$ cat config.mk
export PLATFORM = asap7
export DESIGN_NAME = sb_packet_framer_q
export DESIGN_NICKNAME = d
export VERILOG_FILES = /design/src/rtl/sb_pkg.sv /design/src/rtl/sb_msg_fifo.sv /design/src/rtl/sb_packet_framer_q.sv
export SDC_FILE = /design/constraint.sdc
export NUM_CORES = 1
export LEC_CHECK = 0
export BUFFER_PORTS_ARGS = -buffer_cell BUFx2_ASAP7_75t_R
export CAP_MARGIN = 15
export CORE_MARGIN = 2
export CORE_UTILIZATION = 40
export CORNER = TC
export CTS_CLUSTER_DIAMETER = 50
export DETAILED_ROUTE_END_ITERATION = 16
export PLACE_DENSITY = 0.63
export SLEW_MARGIN = 20
export SYNTH_ARGS = -nofsm -noshare
export SYNTH_HDL_FRONTEND = slang
export SYNTH_SLANG_ARGS = --single-unit
$ cat constraint.sdc
# times in ps, capacitances in fF
create_clock -name i_clk -period 910 [get_ports i_clk]
set_input_delay 0 -clock i_clk [delete_from_list [all_inputs] [get_ports i_clk]]
set_output_delay 0 -clock i_clk [all_outputs]
set_load 1 [all_outputs]
$ cat src/rtl/sb_pkg.sv
// Shared sideband types: widths, opcode enum, queued message record and FSM states.
package sb_pkg;

    localparam int SB_PHASE_W         = 64;
    localparam int SB_HDR_W           = 62;
    localparam int SB_MAX_DATA_PHASES = 4;
    localparam int SB_MAX_DATA_W      = SB_MAX_DATA_PHASES * SB_PHASE_W;
    localparam int SB_OPC_W           = 4;

    typedef enum logic [SB_OPC_W-1:0] {
        SB_OPC_NOP        = 4'd0,
        SB_OPC_MEM_RD     = 4'd1,
        SB_OPC_MEM_WR     = 4'd2,
        SB_OPC_CFG_RD     = 4'd3,
        SB_OPC_CFG_WR     = 4'd4,
        SB_OPC_TIMEOUT    = 4'd5,
        SB_OPC_COMPLETION = 4'd6,
        SB_OPC_MSG        = 4'd7
    } sb_opc_t;

    // One queued message. Data is sized for the largest supported payload;
    // the framer only ever reads the slices it was configured for.
    typedef struct packed {
        logic [SB_HDR_W-1:0]      header;
        logic [SB_MAX_DATA_W-1:0] data;
        logic                     has_data;
        logic                     cp;
        logic                     dp;
    } sb_msg_t;

    typedef enum logic [1:0] {
        ST_IDLE = 2'd0,
        ST_HDR  = 2'd1,
        ST_DATA = 2'd2
    } sb_state_t;

    // Header phase layout: {data parity, control parity, header}.
    function automatic logic [SB_PHASE_W-1:0] sb_hdr_phase(input sb_msg_t m);
        return {m.dp, m.cp, m.header};
    endfunction

endpackage

$ cat src/rtl/sb_msg_fifo.sv
// Show-ahead message queue. Head and the entry behind it are readable
// combinationally so the framer can start the next header without a bubble.
import sb_pkg::*;

module sb_msg_fifo #(
    parameter int DEPTH = 4
) (
    input  logic                       clk,
    input  logic                       rst_n,
    input  logic                       push,
    input  sb_msg_t                    push_msg,
    input  logic                       pop,
    output sb_msg_t                    head_msg,
    output sb_msg_t                    next_msg,
    output logic                       full,
    output logic                       empty,
    output logic [$clog2(DEPTH+1)-1:0] count
);

    localparam int PTR_W = $clog2(DEPTH);
    localparam int CNT_W = $clog2(DEPTH+1);

    sb_msg_t          mem [DEPTH];
    logic [PTR_W-1:0] wr_ptr_reg;
    logic [PTR_W-1:0] rd_ptr_reg;
    logic [PTR_W-1:0] rd_ptr_next;
    logic [CNT_W-1:0] count_reg;
    logic             do_push;
    logic             do_pop;

    // Full blocks pushes even when a pop happens in the same cycle.
    assign full        = (count_reg == CNT_W'(DEPTH));
    assign empty       = (count_reg == '0);
    assign do_push     = push && !full;
    assign do_pop      = pop && !empty;
    assign rd_ptr_next = rd_ptr_reg + PTR_W'(1);

    assign head_msg = mem[rd_ptr_reg];
    assign next_msg = mem[rd_ptr_next];
    assign count    = count_reg;

    // Entry storage; contents need no reset since count gates every read.
    always_ff @(posedge clk) begin
        if (do_push) begin
            mem[wr_ptr_reg] <= push_msg;
        end
    end

    // Pointers wrap naturally modulo DEPTH; count tracks occupancy.
    always_ff @(posedge clk or negedge rst_n) begin
        if (!rst_n) begin
            wr_ptr_reg <= '0;
            rd_ptr_reg <= '0;
            count_reg  <= '0;
        end else begin
            if (do_push) begin
                wr_ptr_reg <= wr_ptr_reg + PTR_W'(1);
            end
            if (do_pop) begin
                rd_ptr_reg <= rd_ptr_next;
            end
            case ({do_push, do_pop})
                2'b10:   count_reg <= count_reg + CNT_W'(1);
                2'b01:   count_reg <= count_reg - CNT_W'(1);
                default: count_reg <= count_reg;
            endcase
        end
    end

endmodule

$ cat src/rtl/sb_packet_framer_q.sv
// Sideband framer: queues whole messages and emits them as header and
// data phases over a valid/ready link to the serializer.
import sb_pkg::*;

module sb_packet_framer_q #(
    parameter int HDR_W       = SB_HDR_W,
    parameter int PHASE_W     = SB_PHASE_W,
    parameter int DATA_PHASES = 1,
    parameter int DEPTH       = 4,
    parameter int OPC_LSB     = 14,
    parameter int OPC_W       = 4,
    parameter int TIMEOUT_OPC = int'(SB_OPC_TIMEOUT)
) (
    input  logic                           i_clk,
    input  logic                           i_rst_n,
    input  logic                           i_msg_valid,
    output logic                           o_msg_ready,
    input  logic [HDR_W-1:0]               i_header,
    input  logic [DATA_PHASES*PHASE_W-1:0] i_data,
    input  logic                           i_has_data,
    output logic [PHASE_W-1:0]             o_phase,
    output logic                           o_phase_valid,
    input  logic                           i_ser_ready,
    output logic                           o_timeout_ctr_start,
    output logic [$clog2(DEPTH+1)-1:0]     o_count
);

    localparam int               DATA_W = DATA_PHASES * PHASE_W;
    localparam int               CNT_W  = $clog2(DEPTH+1);
    localparam logic [1:0]       K_LAST = 2'(DATA_PHASES - 1);
    localparam logic [OPC_W-1:0] TO_OPC = OPC_W'(TIMEOUT_OPC);

    sb_msg_t          in_msg;
    sb_msg_t          head_msg;
    sb_msg_t          next_msg;
    logic             fifo_full;
    logic             fifo_empty;
    logic [CNT_W-1:0] fifo_count;
    logic             push;
    logic             pop;
    logic             xfer;
    logic             more_msgs;

    sb_state_t        state_reg;
    logic [1:0]       k_reg;
    logic [PHASE_W-1:0] phase_reg;
    logic             phase_valid_reg;
    logic             timeout_reg;

    logic [PHASE_W-1:0] head_slice [SB_MAX_DATA_PHASES];

    // Only the header and parities of the following entry are needed.
    logic unused_next_bits;
    assign unused_next_bits = ^{next_msg.data, next_msg.has_data};

    // Build the stored entry; parity is fixed here so send time never recomputes it.
    always_comb begin
        in_msg          = '0;
        in_msg.header   = i_header;
        in_msg.has_data = i_has_data;
        in_msg.cp       = ^i_header;
        if (i_has_data) begin
            in_msg.data[DATA_W-1:0] = i_data;
            in_msg.dp               = ^i_data;
        end
    end

    assign push = i_msg_valid && !fifo_full;

    sb_msg_fifo #(
        .DEPTH (DEPTH)
    ) u_fifo (
        .clk      (i_clk),
        .rst_n    (i_rst_n),
        .push     (push),
        .push_msg (in_msg),
        .pop      (pop),
        .head_msg (head_msg),
        .next_msg (next_msg),
        .full     (fifo_full),
        .empty    (fifo_empty),
        .count    (fifo_count)
    );

    // Split the head payload into phase-sized slices, LSB slice first.
    for (genvar gi = 0; gi < SB_MAX_DATA_PHASES; gi++) begin : g_slice
        assign head_slice[gi] = head_msg.data[gi*PHASE_W +: PHASE_W];
    end

    assign xfer = phase_valid_reg && i_ser_ready;
    // A second entry already queued lets the next header follow immediately;
    // a same-cycle push is not yet counted, so it never qualifies.
    assign more_msgs = (fifo_count >= CNT_W'(2));
    assign pop = xfer && (((state_reg == ST_HDR) && !head_msg.has_data) ||
                          ((state_reg == ST_DATA) && (k_reg == K_LAST)));

    // Framer FSM with registered phase, valid and timeout-start outputs.
    always_ff @(posedge i_clk or negedge i_rst_n) begin
        if (!i_rst_n) begin
            state_reg       <= ST_IDLE;
            k_reg           <= '0;
            phase_reg       <= '0;
            phase_valid_reg <= 1'b0;
            timeout_reg     <= 1'b0;
        end else begin
            timeout_reg <= 1'b0;
            case (state_reg)
                ST_IDLE: begin
                    if (!fifo_empty) begin
                        phase_reg       <= sb_hdr_phase(head_msg);
                        phase_valid_reg <= 1'b1;
                        state_reg       <= ST_HDR;
                    end
                end
                ST_HDR: begin
                    if (xfer) begin
                        timeout_reg <= (head_msg.header[OPC_LSB +: OPC_W] == TO_OPC);
                        if (head_msg.has_data) begin
                            k_reg     <= '0;
                            phase_reg <= head_slice[0];
                            state_reg <= ST_DATA;
                        end else if (more_msgs) begin
                            phase_reg <= sb_hdr_phase(next_msg);
                        end else begin
                            phase_valid_reg <= 1'b0;
                            state_reg       <= ST_IDLE;
                        end
                    end
                end
                ST_DATA: begin
                    if (xfer) begin
                        if (k_reg != K_LAST) begin
                            k_reg     <= k_reg + 2'd1;
                            phase_reg <= head_slice[k_reg + 2'd1];
                        end else if (more_msgs) begin
                            phase_reg <= sb_hdr_phase(next_msg);
                            state_reg <= ST_HDR;
                        end else begin
                            phase_valid_reg <= 1'b0;
                            state_reg       <= ST_IDLE;
                        end
                    end
                end
                default: begin
                    phase_valid_reg <= 1'b0;
                    state_reg       <= ST_IDLE;
                end
            endcase
        end
    end

    assign o_msg_ready         = !fifo_full;
    assign o_phase             = phase_reg;
    assign o_phase_valid       = phase_valid_reg;
    assign o_timeout_ctr_start = timeout_reg;
    assign o_count             = fifo_count;

endmodule
==> results of run 1 <==
## power by group
part / switching, mW / leakage, nW / total (mW) / internal [mW]
sequential: 0.219 / 129 / 1.49 / 1.27
clock: 0.283 / 22.0 / 0.600 / 0.317
combinational: 0.644 / 306 / 1.42 / 0.771
## critical path, stage by stage (launching register included)
cell	delay, ps
DFFASRHQNx1	92
INVx1	51
AND3x1	40
OR2x2	23
AO21x2	19
BUFx3	86
OAI21x1	93
BUFx3	84
AO22x2	47
## cell type report
type                       instances  area, um^2
sequential                       593       179.7
clock inverter                     9       1.094
tie                               77       3.368
fill                            5779       585.7
inverter                         271       12.00
timing repair buffer             916       71.69
tap                              308       8.981
clock buffer                      52       13.57
multi-input combinational       2393       237.6
## cells in the mapped netlist (all sizes together)
| library cell | number |
|---|---|
| AO21 | 770 |
| DFFHQN | 516 |
| NOR2 | 407 |
| BUF | 287 |
| INV | 271 |
| AND2 | 260 |
| NAND2 | 219 |
| OA211 | 210 |
| XNOR2 | 117 |
| OR2 | 105 |
| OAI21 | 104 |
| DFFASRHQN | 77 |
| AO22 | 49 |
| AO222 | 45 |
| OR3 | 22 |
| AO221 | 20 |
| AO32 | 18 |
| XOR2 | 15 |
| AND3 | 13 |
| OA21 | 9 |
| AO31 | 4 |
| OR4 | 4 |
| AOI21 | 1 |
| OA31 | 1 |
| TIEHI | 1 |
## metal layers
layer | wire [um] | track usage, %
M5 | 246 | 1.454
M4 | 1174 | 2.264
M3 | 5297 | 18.22
M2 | 4911 | 24.28
M7 | 0 | 0
M6 | 0 | 0
## kinds of logic after synthesis
group | count (synthesis) | synth area share [%]
AO/OA/AOI/OAI | 1231 | 27.88
AND/OR/NAND/NOR | 1030 | 19.94
flip-flops | 593 | 39.70
buffers and inverters | 558 | 7.791
XOR/XNOR | 132 | 4.682
other | 1 | 0.009666
## stage by stage
stage / total power, mW / cell area, um^2
detailed placement: 2.781 / 460.4
global placement: 2.771 / 459.9
CTS: 3.487 / 524.0
finish: 3.503 / 528.0
global route: 3.616 / 528.0
floorplan: 2.659 / 455.8
## worst min path at each step
stage | depth (start not counted) | endpoint
global placement | 1 | o_phase[40]
detailed placement | 1 | o_phase[40]
floorplan | 0 | k_reg[0]
global route | 6 | u_fifo.mem[2][116]
CTS | 6 | u_fifo.mem[2][118]
finish | 6 | o_phase[39]
==> results.tsv, run 1 <==
stage	metric	value	unit
critical_path	worst path required time	995	ps
placed_design	gpl congestion	0.5594	
grt	vias in the first global route	29383	
placed_design	dpl hpwl	6936	um
yosys	Post-Syn Area per Cell	0.1276	um^2
placed_design	dpl ws	341.2	ps
sta	unrepaired setup endpoints after global routing	no	
pwr	Max rail drop VDD	2497	uV
yosys	synth top area cells	DFFHQNx1 33%, AO21x1 15%, NOR2x1 7.9%	
finish	Area Growth Syn to Fin	16.67	%
floorplanning	Core Area	0.001114	mm^2
sta	Final WS setup	335.0	ps
pwr	leakage	456.4	nW
clock_tree	Post-CTS Setup Repair Bufs	0	
sta	Max Clk Rate	1739	MHz
floorplanning	site row count	123	
detailed_routing	Vias	33922	
yosys	YS warnings	1	
finish	commonest non-fill, non-tap cell in the layout	BUFx2	
critical_path	worst setup path end	o_phase[38]	
finish	max reg flops	516	
clock_tree	cts repair resizes	0	
grt	pin count of the biggest net entering global routing	160	
finish	Post-Layout Cell Count	4619	
sta	count of final hold-check violations	0	
sta	Hold WS	4.605	ps
critical_path	CP endpoint kind	flip-flop	
finish	layout net count	4417	
clock_tree	root buffer cell	BUFx8	
hold_path	Hold Crit Class	primary input to asynchronous set/reset pin	
sta	final period utilization	63.18	%
clock_tree	clk sinks	593	
sta	Slew headroom	24.13	%
floorplanning	Initial Utilization	40.63	%
finish	Final Core Density	47.41	%
detailed_routing	first drt pass iteration count	4	
grt	first-pass GRT wire length	17220	um
critical_path	crit path launch	state_reg[1]	
sta	Setup TNS	0	ps
grt	total track usage	9.489	%
critical_path	Critical Path AT	660	ps
critical_path	worst reg-to-reg path cell count	8	
sta	worst-margin pin slew	242.8	ps
sta	fin crit period	575.0	ps
floorplanning	die footprint	0.001416	mm^2
finish	ant diodes	0	
detailed_routing	Via-to-Cell Ratio	7.344	
status	status	finished clean	
yosys	Synth top area share	33.25	%
placed_design	# port buffers	200	
critical_path	R2R Setup Slk	335	ps
clock_tree	worst-skew pair later-pin latency	97	ps
yosys	sequential area share after synthesis	39.70	%
grt	GRT overflow	0	
job	max-cap violations	0	
pwr	Power Density	6636	mW/mm^2
clock_tree	CTS Buffer Depth	3	
yosys	largest area contributor in the netlist	DFFHQNx1	
critical_path	worst reg2reg path endpoint	o_phase[38]	
detailed_routing	initial DRC count	868	
floorplanning	die height	37.63	um
placed_design	Cell Count Post-Placement	3877	
floorplanning	die width	37.63	um
critical_path	FF-to-FF Start	state_reg[1]	
critical_path	CP Max Fanout	66	
clock_tree	CTS buffer count	34	
detailed_routing	DRC violations left	0	
yosys	Post-Syn Instances	3545	
finish	share of cells above drive strength 1	41.59	%
detailed_routing	routed wire length	11630	um
sta	final setup fails	0	
critical_path	kind of critical path	flip-flop to flip-flop	
clock_tree	H-tree lvl count	2	
floorplanning	IO Pins	201	
sta	pins over their slew limit	0	
clock_tree	TritonCTS clock tree	built	
clock_tree	CTS clk-pin slew, worst paths	18	ps
yosys	Synth Register Bits	593	
detailed_routing	Avg WL per Cell	2.518	um
detailed_routing	DRT antenna net count	0	
yosys	synthesized area	452.5	um^2
critical_path	Worst Setup Start Kind	flip-flop	
yosys	synth unique cells	34	
sta	clk_skew	11.12	ps
clock_tree	CTS Hold Bufs	672	
finish	commonest cells after routing, fill and taps aside	876 x BUFx2, 769 x AO21x1, 516 x DFFHQNx1	
No activity file was read; power rests on OpenSTA's default activity.
==> run 2: changes to the inputs <==
==> constraint.sdc (replaced) <==
# times in ps, capacitances in fF
create_clock -name i_clk -period 561 [get_ports i_clk]
set_input_delay 0 -clock i_clk [delete_from_list [all_inputs] [get_ports i_clk]]
set_output_delay 0 -clock i_clk [all_outputs]
set_load 1 [all_outputs]
==> run 2 against run 1 <==
  * Combinational power grew 62%
  * Maximum frequency rose by 12%
  * Clock-buffer cell count fell by 1
  * Clock skew decreased by 1.1 ps
  * Critical path depth shrank 1
  * Sequential power up 62%
  * Sequential cell count did not move
  * Via count increased by 1.2%
  * Non-clock buffer count fell by 5
  * Critical endpoint is now o_phase[39]
  * Core utilization barely moved
  * Largest cell class unchanged
==> results.tsv, run 2 (synthesis results as in run 1) <==
stage	metric	value	unit	change
detailed_routing	DRT antenna net count	0		unchanged
sta	final setup fails	0		unchanged
detailed_routing	DRC violations left	0		unchanged
grt	GRT busiest layer	M2		
finish	share of cells above drive strength 1	41.52	%	-0.068 points
placed_design	Cell Count Post-Placement	3884		+0.18%
clock_tree	CTS Hold Bufs	662		-1.5%
clock_tree	clk sinks	593		unchanged
clock_tree	CTS clk-pin slew, worst paths	18	ps	about the same
clock_tree	worst-skew pair later-pin latency	96	ps	about the same
grt	total track usage	9.574	%	+0.085 points
grt	GRT overflow	0		unchanged
sta	Hold WS	6.057	ps	+1.452 ps
floorplanning	die width	37.63	um	unchanged
placed_design	# port buffers	200		unchanged
hold_path	hold worst-path end	u_fifo.mem[2][115]		
critical_path	worst reg-to-reg path cell count	7		-1
hold_path	worst hold path startpoint	i_header[48]		
clock_tree	H-tree lvl count	2		unchanged
placed_design	dpl hpwl	6974	um	+0.55%
critical_path	crit-path cells	BUFx6f -> BUFx10 -> OR2x2 -> OAI21x1 -> AO21x1 -> AO222x2 -> AO22x2		
placed_design	placed cell areas	461.7	um^2	+0.29%
clock_tree	CTS buffer count	34		unchanged
critical_path	CP peak stage delay	108	ps	+15 ps
hold_path	Worst Hold Depth	6		
detailed_routing	Via-to-Cell Ratio	7.442		+1.3%
critical_path	CP Max Fanout	105		+59%
sta	Max Clk Rate	1949	MHz	+12%
sta	Slew headroom	17.66	%	-6.5 points
sta	Final WS setup	47.91	ps	-287.1 ps
sta	count of final hold-check violations	0		unchanged
grt	first-pass GRT wire length	17430	um	+1.2%
floorplanning	die height	37.63	um	unchanged
detailed_routing	first drt pass iteration count	4		unchanged
sta	final period utilization	91.46	%	+28 points
critical_path	worst path required time	645	ps	-350 ps
clock_tree	TritonCTS clock tree	built		
pwr	leakage	458.0	nW	+0.37%
finish	commonest non-fill, non-tap cell in the layout	BUFx2		
sta	pins over their slew limit	0		unchanged
grt	pin count of the biggest net entering global routing	204		+28%
pwr	total power	5.722	mW	+63%
floorplanning	Initial Utilization	40.63	%	unchanged
hold_path	Hold Crit Class	primary input to flip-flop		
pwr	Max rail drop VDD	3670	uV	+47%
floorplanning	die footprint	0.001416	mm^2	unchanged
critical_path	Crit-path slowest cell	DFFASRHQNx1		
floorplanning	site row count	123		unchanged
pwr	Power Density	10830	mW/mm^2	+63%
clock_tree	root buffer cell	BUFx8		
critical_path	CP bufs+invs	2		-1
placed_design	dpl ws	114.4	ps	-226.8 ps
job	max-cap violations	0		unchanged
critical_path	kind of critical path	flip-flop to flip-flop		
sta	Setup TNS	0	ps	unchanged
clock_tree	Post-CTS Setup Repair Bufs	0		unchanged
detailed_routing	Avg WL per Cell	2.549	um	+1.2%
finish	Area Growth Syn to Fin	16.73	%	about the same
finish	ant diodes	0		unchanged
critical_path	Critical Path AT	597	ps	-63 ps
status	status	finished clean		
finish	Final Core Density	47.43	%	about the same
detailed_routing	Vias	34337		+1.2%
grt	M3 usage	18.47	%	+0.25 points
finish	Post-Layout Cell Count	4614		-0.11%
critical_path	worst reg2reg path endpoint	o_phase[39]		
grt	grt M4 use	2.379	%	+0.11 points
sta	unrepaired setup endpoints after global routing	no		
critical_path	Worst Setup Start Kind	flip-flop		
critical_path	R2R Setup Slk	48	ps	-287 ps
clock_tree	CTS Buffer Depth	3		unchanged
finish	commonest cells after routing, fill and taps aside	862 x BUFx2, 769 x AO21x1, 516 x DFFHQNx1		
grt	vias in the first global route	29528		+0.49%
grt	M2 Usage GRT	24.19	%	-0.082 points
critical_path	crit-path leading delay family	buffers and inverters		
floorplanning	Core Area	0.001114	mm^2	unchanged
sta	fin crit period	513.1	ps	-61.87 ps
placed_design	gpl congestion	0.5560		-0.61%
floorplanning	IO Pins	201		unchanged
finish	design area	528.2	um^2	about the same
detailed_routing	initial DRC count	668		-23%
sta	worst-margin pin slew	263.5	ps	+20.68 ps
sta	clk_skew	10.01	ps	-1.107 ps
critical_path	FF-to-FF Start	u_fifo.rd_ptr_reg[0]		
detailed_routing	routed wire length	11760	um	+1.1%
finish	max reg flops	516		unchanged
finish	layout net count	4412		-0.11%
critical_path	CP endpoint kind	flip-flop		
[run 2: cell count changes in the layout (fill, tap and decap cells not counted), sizes merged]
cell and change:
CKINVDC -1, INV +2, BUF -6
[run 2: routing by layer]
metal / up-vias / wire, um
M2: 19044 / 5011
M6: 0 / 0
M5: 0 / 262
M3: 1851 / 5372
M1: 13241 / -
M7: - / 0
M4: 201 / 1114
[run 2: worst min-delay path: stages]
cell,delay [ps]
BUFx2,15
BUFx2,18
BUFx2,18
BUFx2,20
BUFx2,22
AO21x1,21
[run 2: how the worst max path moves through the flow]
stage | startpoint | endpoint | slack, ps | cells after the start
2_1_floorplan | u_fifo.rd_ptr_reg[0] | o_phase[59] | 251 | 9
3_3_place_gp | u_fifo.rd_ptr_reg[0] | o_phase[39] | 114 | 7
3_5_place_dp | u_fifo.rd_ptr_reg[0] | o_phase[36] | 114 | 7
4_1_cts | u_fifo.rd_ptr_reg[0] | o_phase[36] | 108 | 7
5_1_grt | u_fifo.rd_ptr_reg[0] | o_phase[37] | 57 | 7
6_report | u_fifo.rd_ptr_reg[0] | o_phase[39] | 48 | 7
[run 2: final cells by class]
cell class,count,area (um^2)
Tap cell,308,8.981
Fill cell,5752,585.4
Tie cell,77,3.368
Timing Repair Buffer,911,71.50
Sequential cell,593,179.7
Clock inverter,10,0.9185
Multi-Input combinational cell,2393,237.6
Inverter,271,12.00
Clock buffer,51,14.23
[run 2: power breakdown]
part           internal [mW]  switching [mW]  leakage, nW
combinational           1.25            1.05          306
sequential              2.06           0.359          129
clock                  0.545           0.462         23.3
total                   3.85            1.87          458
==> run 3: changes to the inputs <==
--- a/config.mk
+++ b/config.mk
@@ -12,6 +12,7 @@
 export CORNER = TC
 export CTS_CLUSTER_DIAMETER = 50
 export DETAILED_ROUTE_END_ITERATION = 16
+export HOLD_SLACK_MARGIN = 8.0
 export PLACE_DENSITY = 0.63
 export SLEW_MARGIN = 20
 export SYNTH_ARGS = -nofsm -noshare
==> run 3 against run 2 <==
  * First-iteration DRC count grew 16%
  * Critical path depth is the same
  * Global-route usage grew 0.054 points
  * Setup slack gained 8.5 ps
  * Die area is the same
  * Clock-buffer cell count is the same
  * Register-to-register slack gained 9 ps
  * Largest power group unchanged
==> results.tsv, run 3 (synthesis results as in run 1) <==
stage	metric	value	unit	change
hold_path	Worst Hold Depth	6		unchanged
grt	total track usage	9.627	%	+0.054 points
critical_path	CP peak stage delay	108	ps	about the same
placed_design	placed cell areas	461.7	um^2	unchanged
pwr	Power Density	10790	mW/mm^2	-0.41%
grt	first-pass GRT wire length	17540	um	+0.62%
sta	Slew headroom	19.87	%	+2.2 points
finish	max reg flops	516		unchanged
finish	ant diodes	0		unchanged
critical_path	Crit-path slowest cell	DFFASRHQNx1		
pwr	total power	5.736	mW	+0.24%
detailed_routing	Avg WL per Cell	2.531	um	-0.69%
sta	Max Clk Rate	1982	MHz	+1.7%
critical_path	R2R Setup Slk	56	ps	+9 ps
detailed_routing	DRC violations left	0		unchanged
floorplanning	Initial Utilization	40.63	%	unchanged
floorplanning	IO Pins	201		unchanged
pwr	Sw Pwr	1.872	mW	+0.16%
pwr	Sw Ratio	32.64	%	about the same
finish	Area Growth Syn to Fin	17.50	%	
clock_tree	root buffer cell	BUFx8		
detailed_routing	routed length on M2	4984	um	-0.54%
placed_design	dpl hpwl	6974	um	unchanged
hold_path	worst hold path startpoint	i_data[47]		
critical_path	worst reg-to-reg path cell count	7		unchanged
critical_path	worst path required time	645	ps	about the same
floorplanning	die height	37.63	um	unchanged
finish	commonest non-fill, non-tap cell in the layout	BUFx2		
critical_path	CP endpoint kind	flip-flop		
detailed_routing	first drt pass iteration count	4		unchanged
sta	clk_skew	11.02	ps	+1.014 ps
finish	design area	531.7	um^2	+0.65%
pwr	cell-internal power	3.863	mW	+0.28%
pwr	Max rail drop VDD	3666	uV	-0.13%
detailed_routing	Vias	34387		+0.15%
critical_path	Worst Setup Start Kind	flip-flop		
grt	vias in the first global route	29763		+0.80%
pwr	leakage	461.5	nW	+0.76%
detailed_routing	Via-to-Cell Ratio	7.374		-0.91%
critical_path	kind of critical path	flip-flop to flip-flop		
floorplanning	site row count	123		unchanged
placed_design	# port buffers	200		unchanged
clock_tree	CTS Buffer Depth	3		unchanged
clock_tree	CTS buffer count	34		unchanged
placed_design	gpl congestion	0.5560		unchanged
critical_path	crit-path cells	BUFx6f -> BUFx10 -> OR2x2 -> OAI21x1 -> AO21x1 -> AO222x2 -> AO22x2		
sta	worst-margin pin slew	256.4	ps	-7.052 ps
sta	unrepaired setup endpoints after global routing	no		
sta	fin crit period	504.6	ps	-8.536 ps
detailed_routing	DRT antenna net count	0		unchanged
clock_tree	Post-CTS Setup Repair Bufs	0		unchanged
pwr	sequential share of power	42.1	%	about the same
clock_tree	H-tree lvl count	2		unchanged
critical_path	worst reg2reg path endpoint	o_phase[37]		
detailed_routing	initial DRC count	776		+16%
floorplanning	die width	37.63	um	unchanged
clock_tree	CTS clk-pin slew, worst paths	16	ps	-2 ps
detailed_routing	routed wl M3	5408	um	+0.67%
critical_path	CP Max Fanout	105		unchanged
floorplanning	die footprint	0.001416	mm^2	unchanged
hold_path	hold worst-path end	u_fifo.mem[2][50]		
finish	commonest cells after routing, fill and taps aside	911 x BUFx2, 769 x AO21x1, 516 x DFFHQNx1		
finish	share of cells above drive strength 1	42.18	%	+0.66 points
finish	Fillers	5780		+0.49%
grt	GRT overflow	0		unchanged
clock_tree	clk sinks	593		unchanged
floorplanning	Core Area	0.001114	mm^2	unchanged
pwr	power share of the combinational group	40.3	%	about the same
sta	Setup TNS	0	ps	unchanged
sta	count of final hold-check violations	0		unchanged
detailed_routing	WL M4	1132	um	+1.6%
sta	final period utilization	89.94	%	-1.5 points
critical_path	FF-to-FF Start	u_fifo.rd_ptr_reg[0]		
critical_path	Critical Path AT	589	ps	-8 ps
sta	final setup fails	0		unchanged
job	max-cap violations	0		unchanged
status	status	finished clean		
clock_tree	TritonCTS clock tree	built		
grt	pin count of the biggest net entering global routing	204		unchanged
hold_path	Hold Crit Class	primary input to flip-flop		
finish	layout net count	4461		+1.1%
sta	pins over their slew limit	0		unchanged
detailed_routing	routed wire length	11800	um	+0.37%
clock_tree	worst-skew pair later-pin latency	98	ps	+2 ps
pwr	Clock Power Share	17.5	%	about the same
[run 3: cell type report]
cell class	instances	area, um^2	share of cell area [%]
multi-input cells	2393	237.6	44.69
flip-flops and latches	593	179.7	33.79
repair buffers	960	74.96	14.10
clock buffers	51	14.23	2.676
inverters	271	12.00	2.257
well taps	308	8.981	1.689
tie cells	77	3.368	0.6334
clock inverters	10	0.9185	0.1728
[run 3: worst max path at each step]
stage | start | to | slack [ps] | cells after the start
2_1_floorplan | u_fifo.rd_ptr_reg[0] | o_phase[59] | 251 | 9
3_3_place_gp | u_fifo.rd_ptr_reg[0] | o_phase[39] | 114 | 7
3_5_place_dp | u_fifo.rd_ptr_reg[0] | o_phase[36] | 114 | 7
4_1_cts | u_fifo.rd_ptr_reg[0] | o_phase[36] | 108 | 7
5_1_grt | u_fifo.rd_ptr_reg[0] | o_phase[37] | 63 | 7
6_report | u_fifo.rd_ptr_reg[0] | o_phase[37] | 56 | 7
[run 3: layer usage]
metal  vias up  track usage, %  part of all wire, %
M5           2           1.594                  2.4
M1       13339               -                    -
M2       18935           24.35                   42
M3        1906           18.60                   46
M7           -               0                    0
M4         205           2.334                  9.6
M6           0               0                    0
[run 3: metrics by stage]
stage | hold WS [ps] | util, % | instances | setup slack [ps]
floorplan | -21.16 | - | 3621 | 251.0
global placement | 32.24 | 41.46 | 3884 | 113.6
detailed placement | 32.80 | 41.46 | 3884 | 114.4
CTS | 8.077 | 47.48 | 4656 | 108.0
global route | 9.747 | 47.74 | 4663 | 62.64
finish | 15.99 | 47.74 | 4663 | 56.45
[run 3: power by group through the flow]
stage / registers, mW / logic, mW / clock network [mW]
5_1_grt: 2.44 / 2.42 / 1.05
3_5_place_dp: 2.46 / 2.06 / 0
4_1_cts: 2.42 / 2.28 / 1.01
6_report: 2.42 / 2.31 / 1.01
2_1_floorplan: 2.42 / 1.89 / 0
3_3_place_gp: 2.46 / 2.05 / 0
[run 3: worst max-delay path: cells and delay by family, from the launching register on]
| kind | cells | cell delay [ps] |
|---|---|---|
| AOI/OAI and AO/OA | 4 | 113 |
| buffers and inverters | 2 | 118 |
| DFF | 1 | 108 |
| and+or+nand+nor | 1 | 56 |
[run 3: repair_timing]
action,CTS,global route
endpoints found under the setup margin,0,0
hold buffers,711,0
hold endpoints to repair,566,0
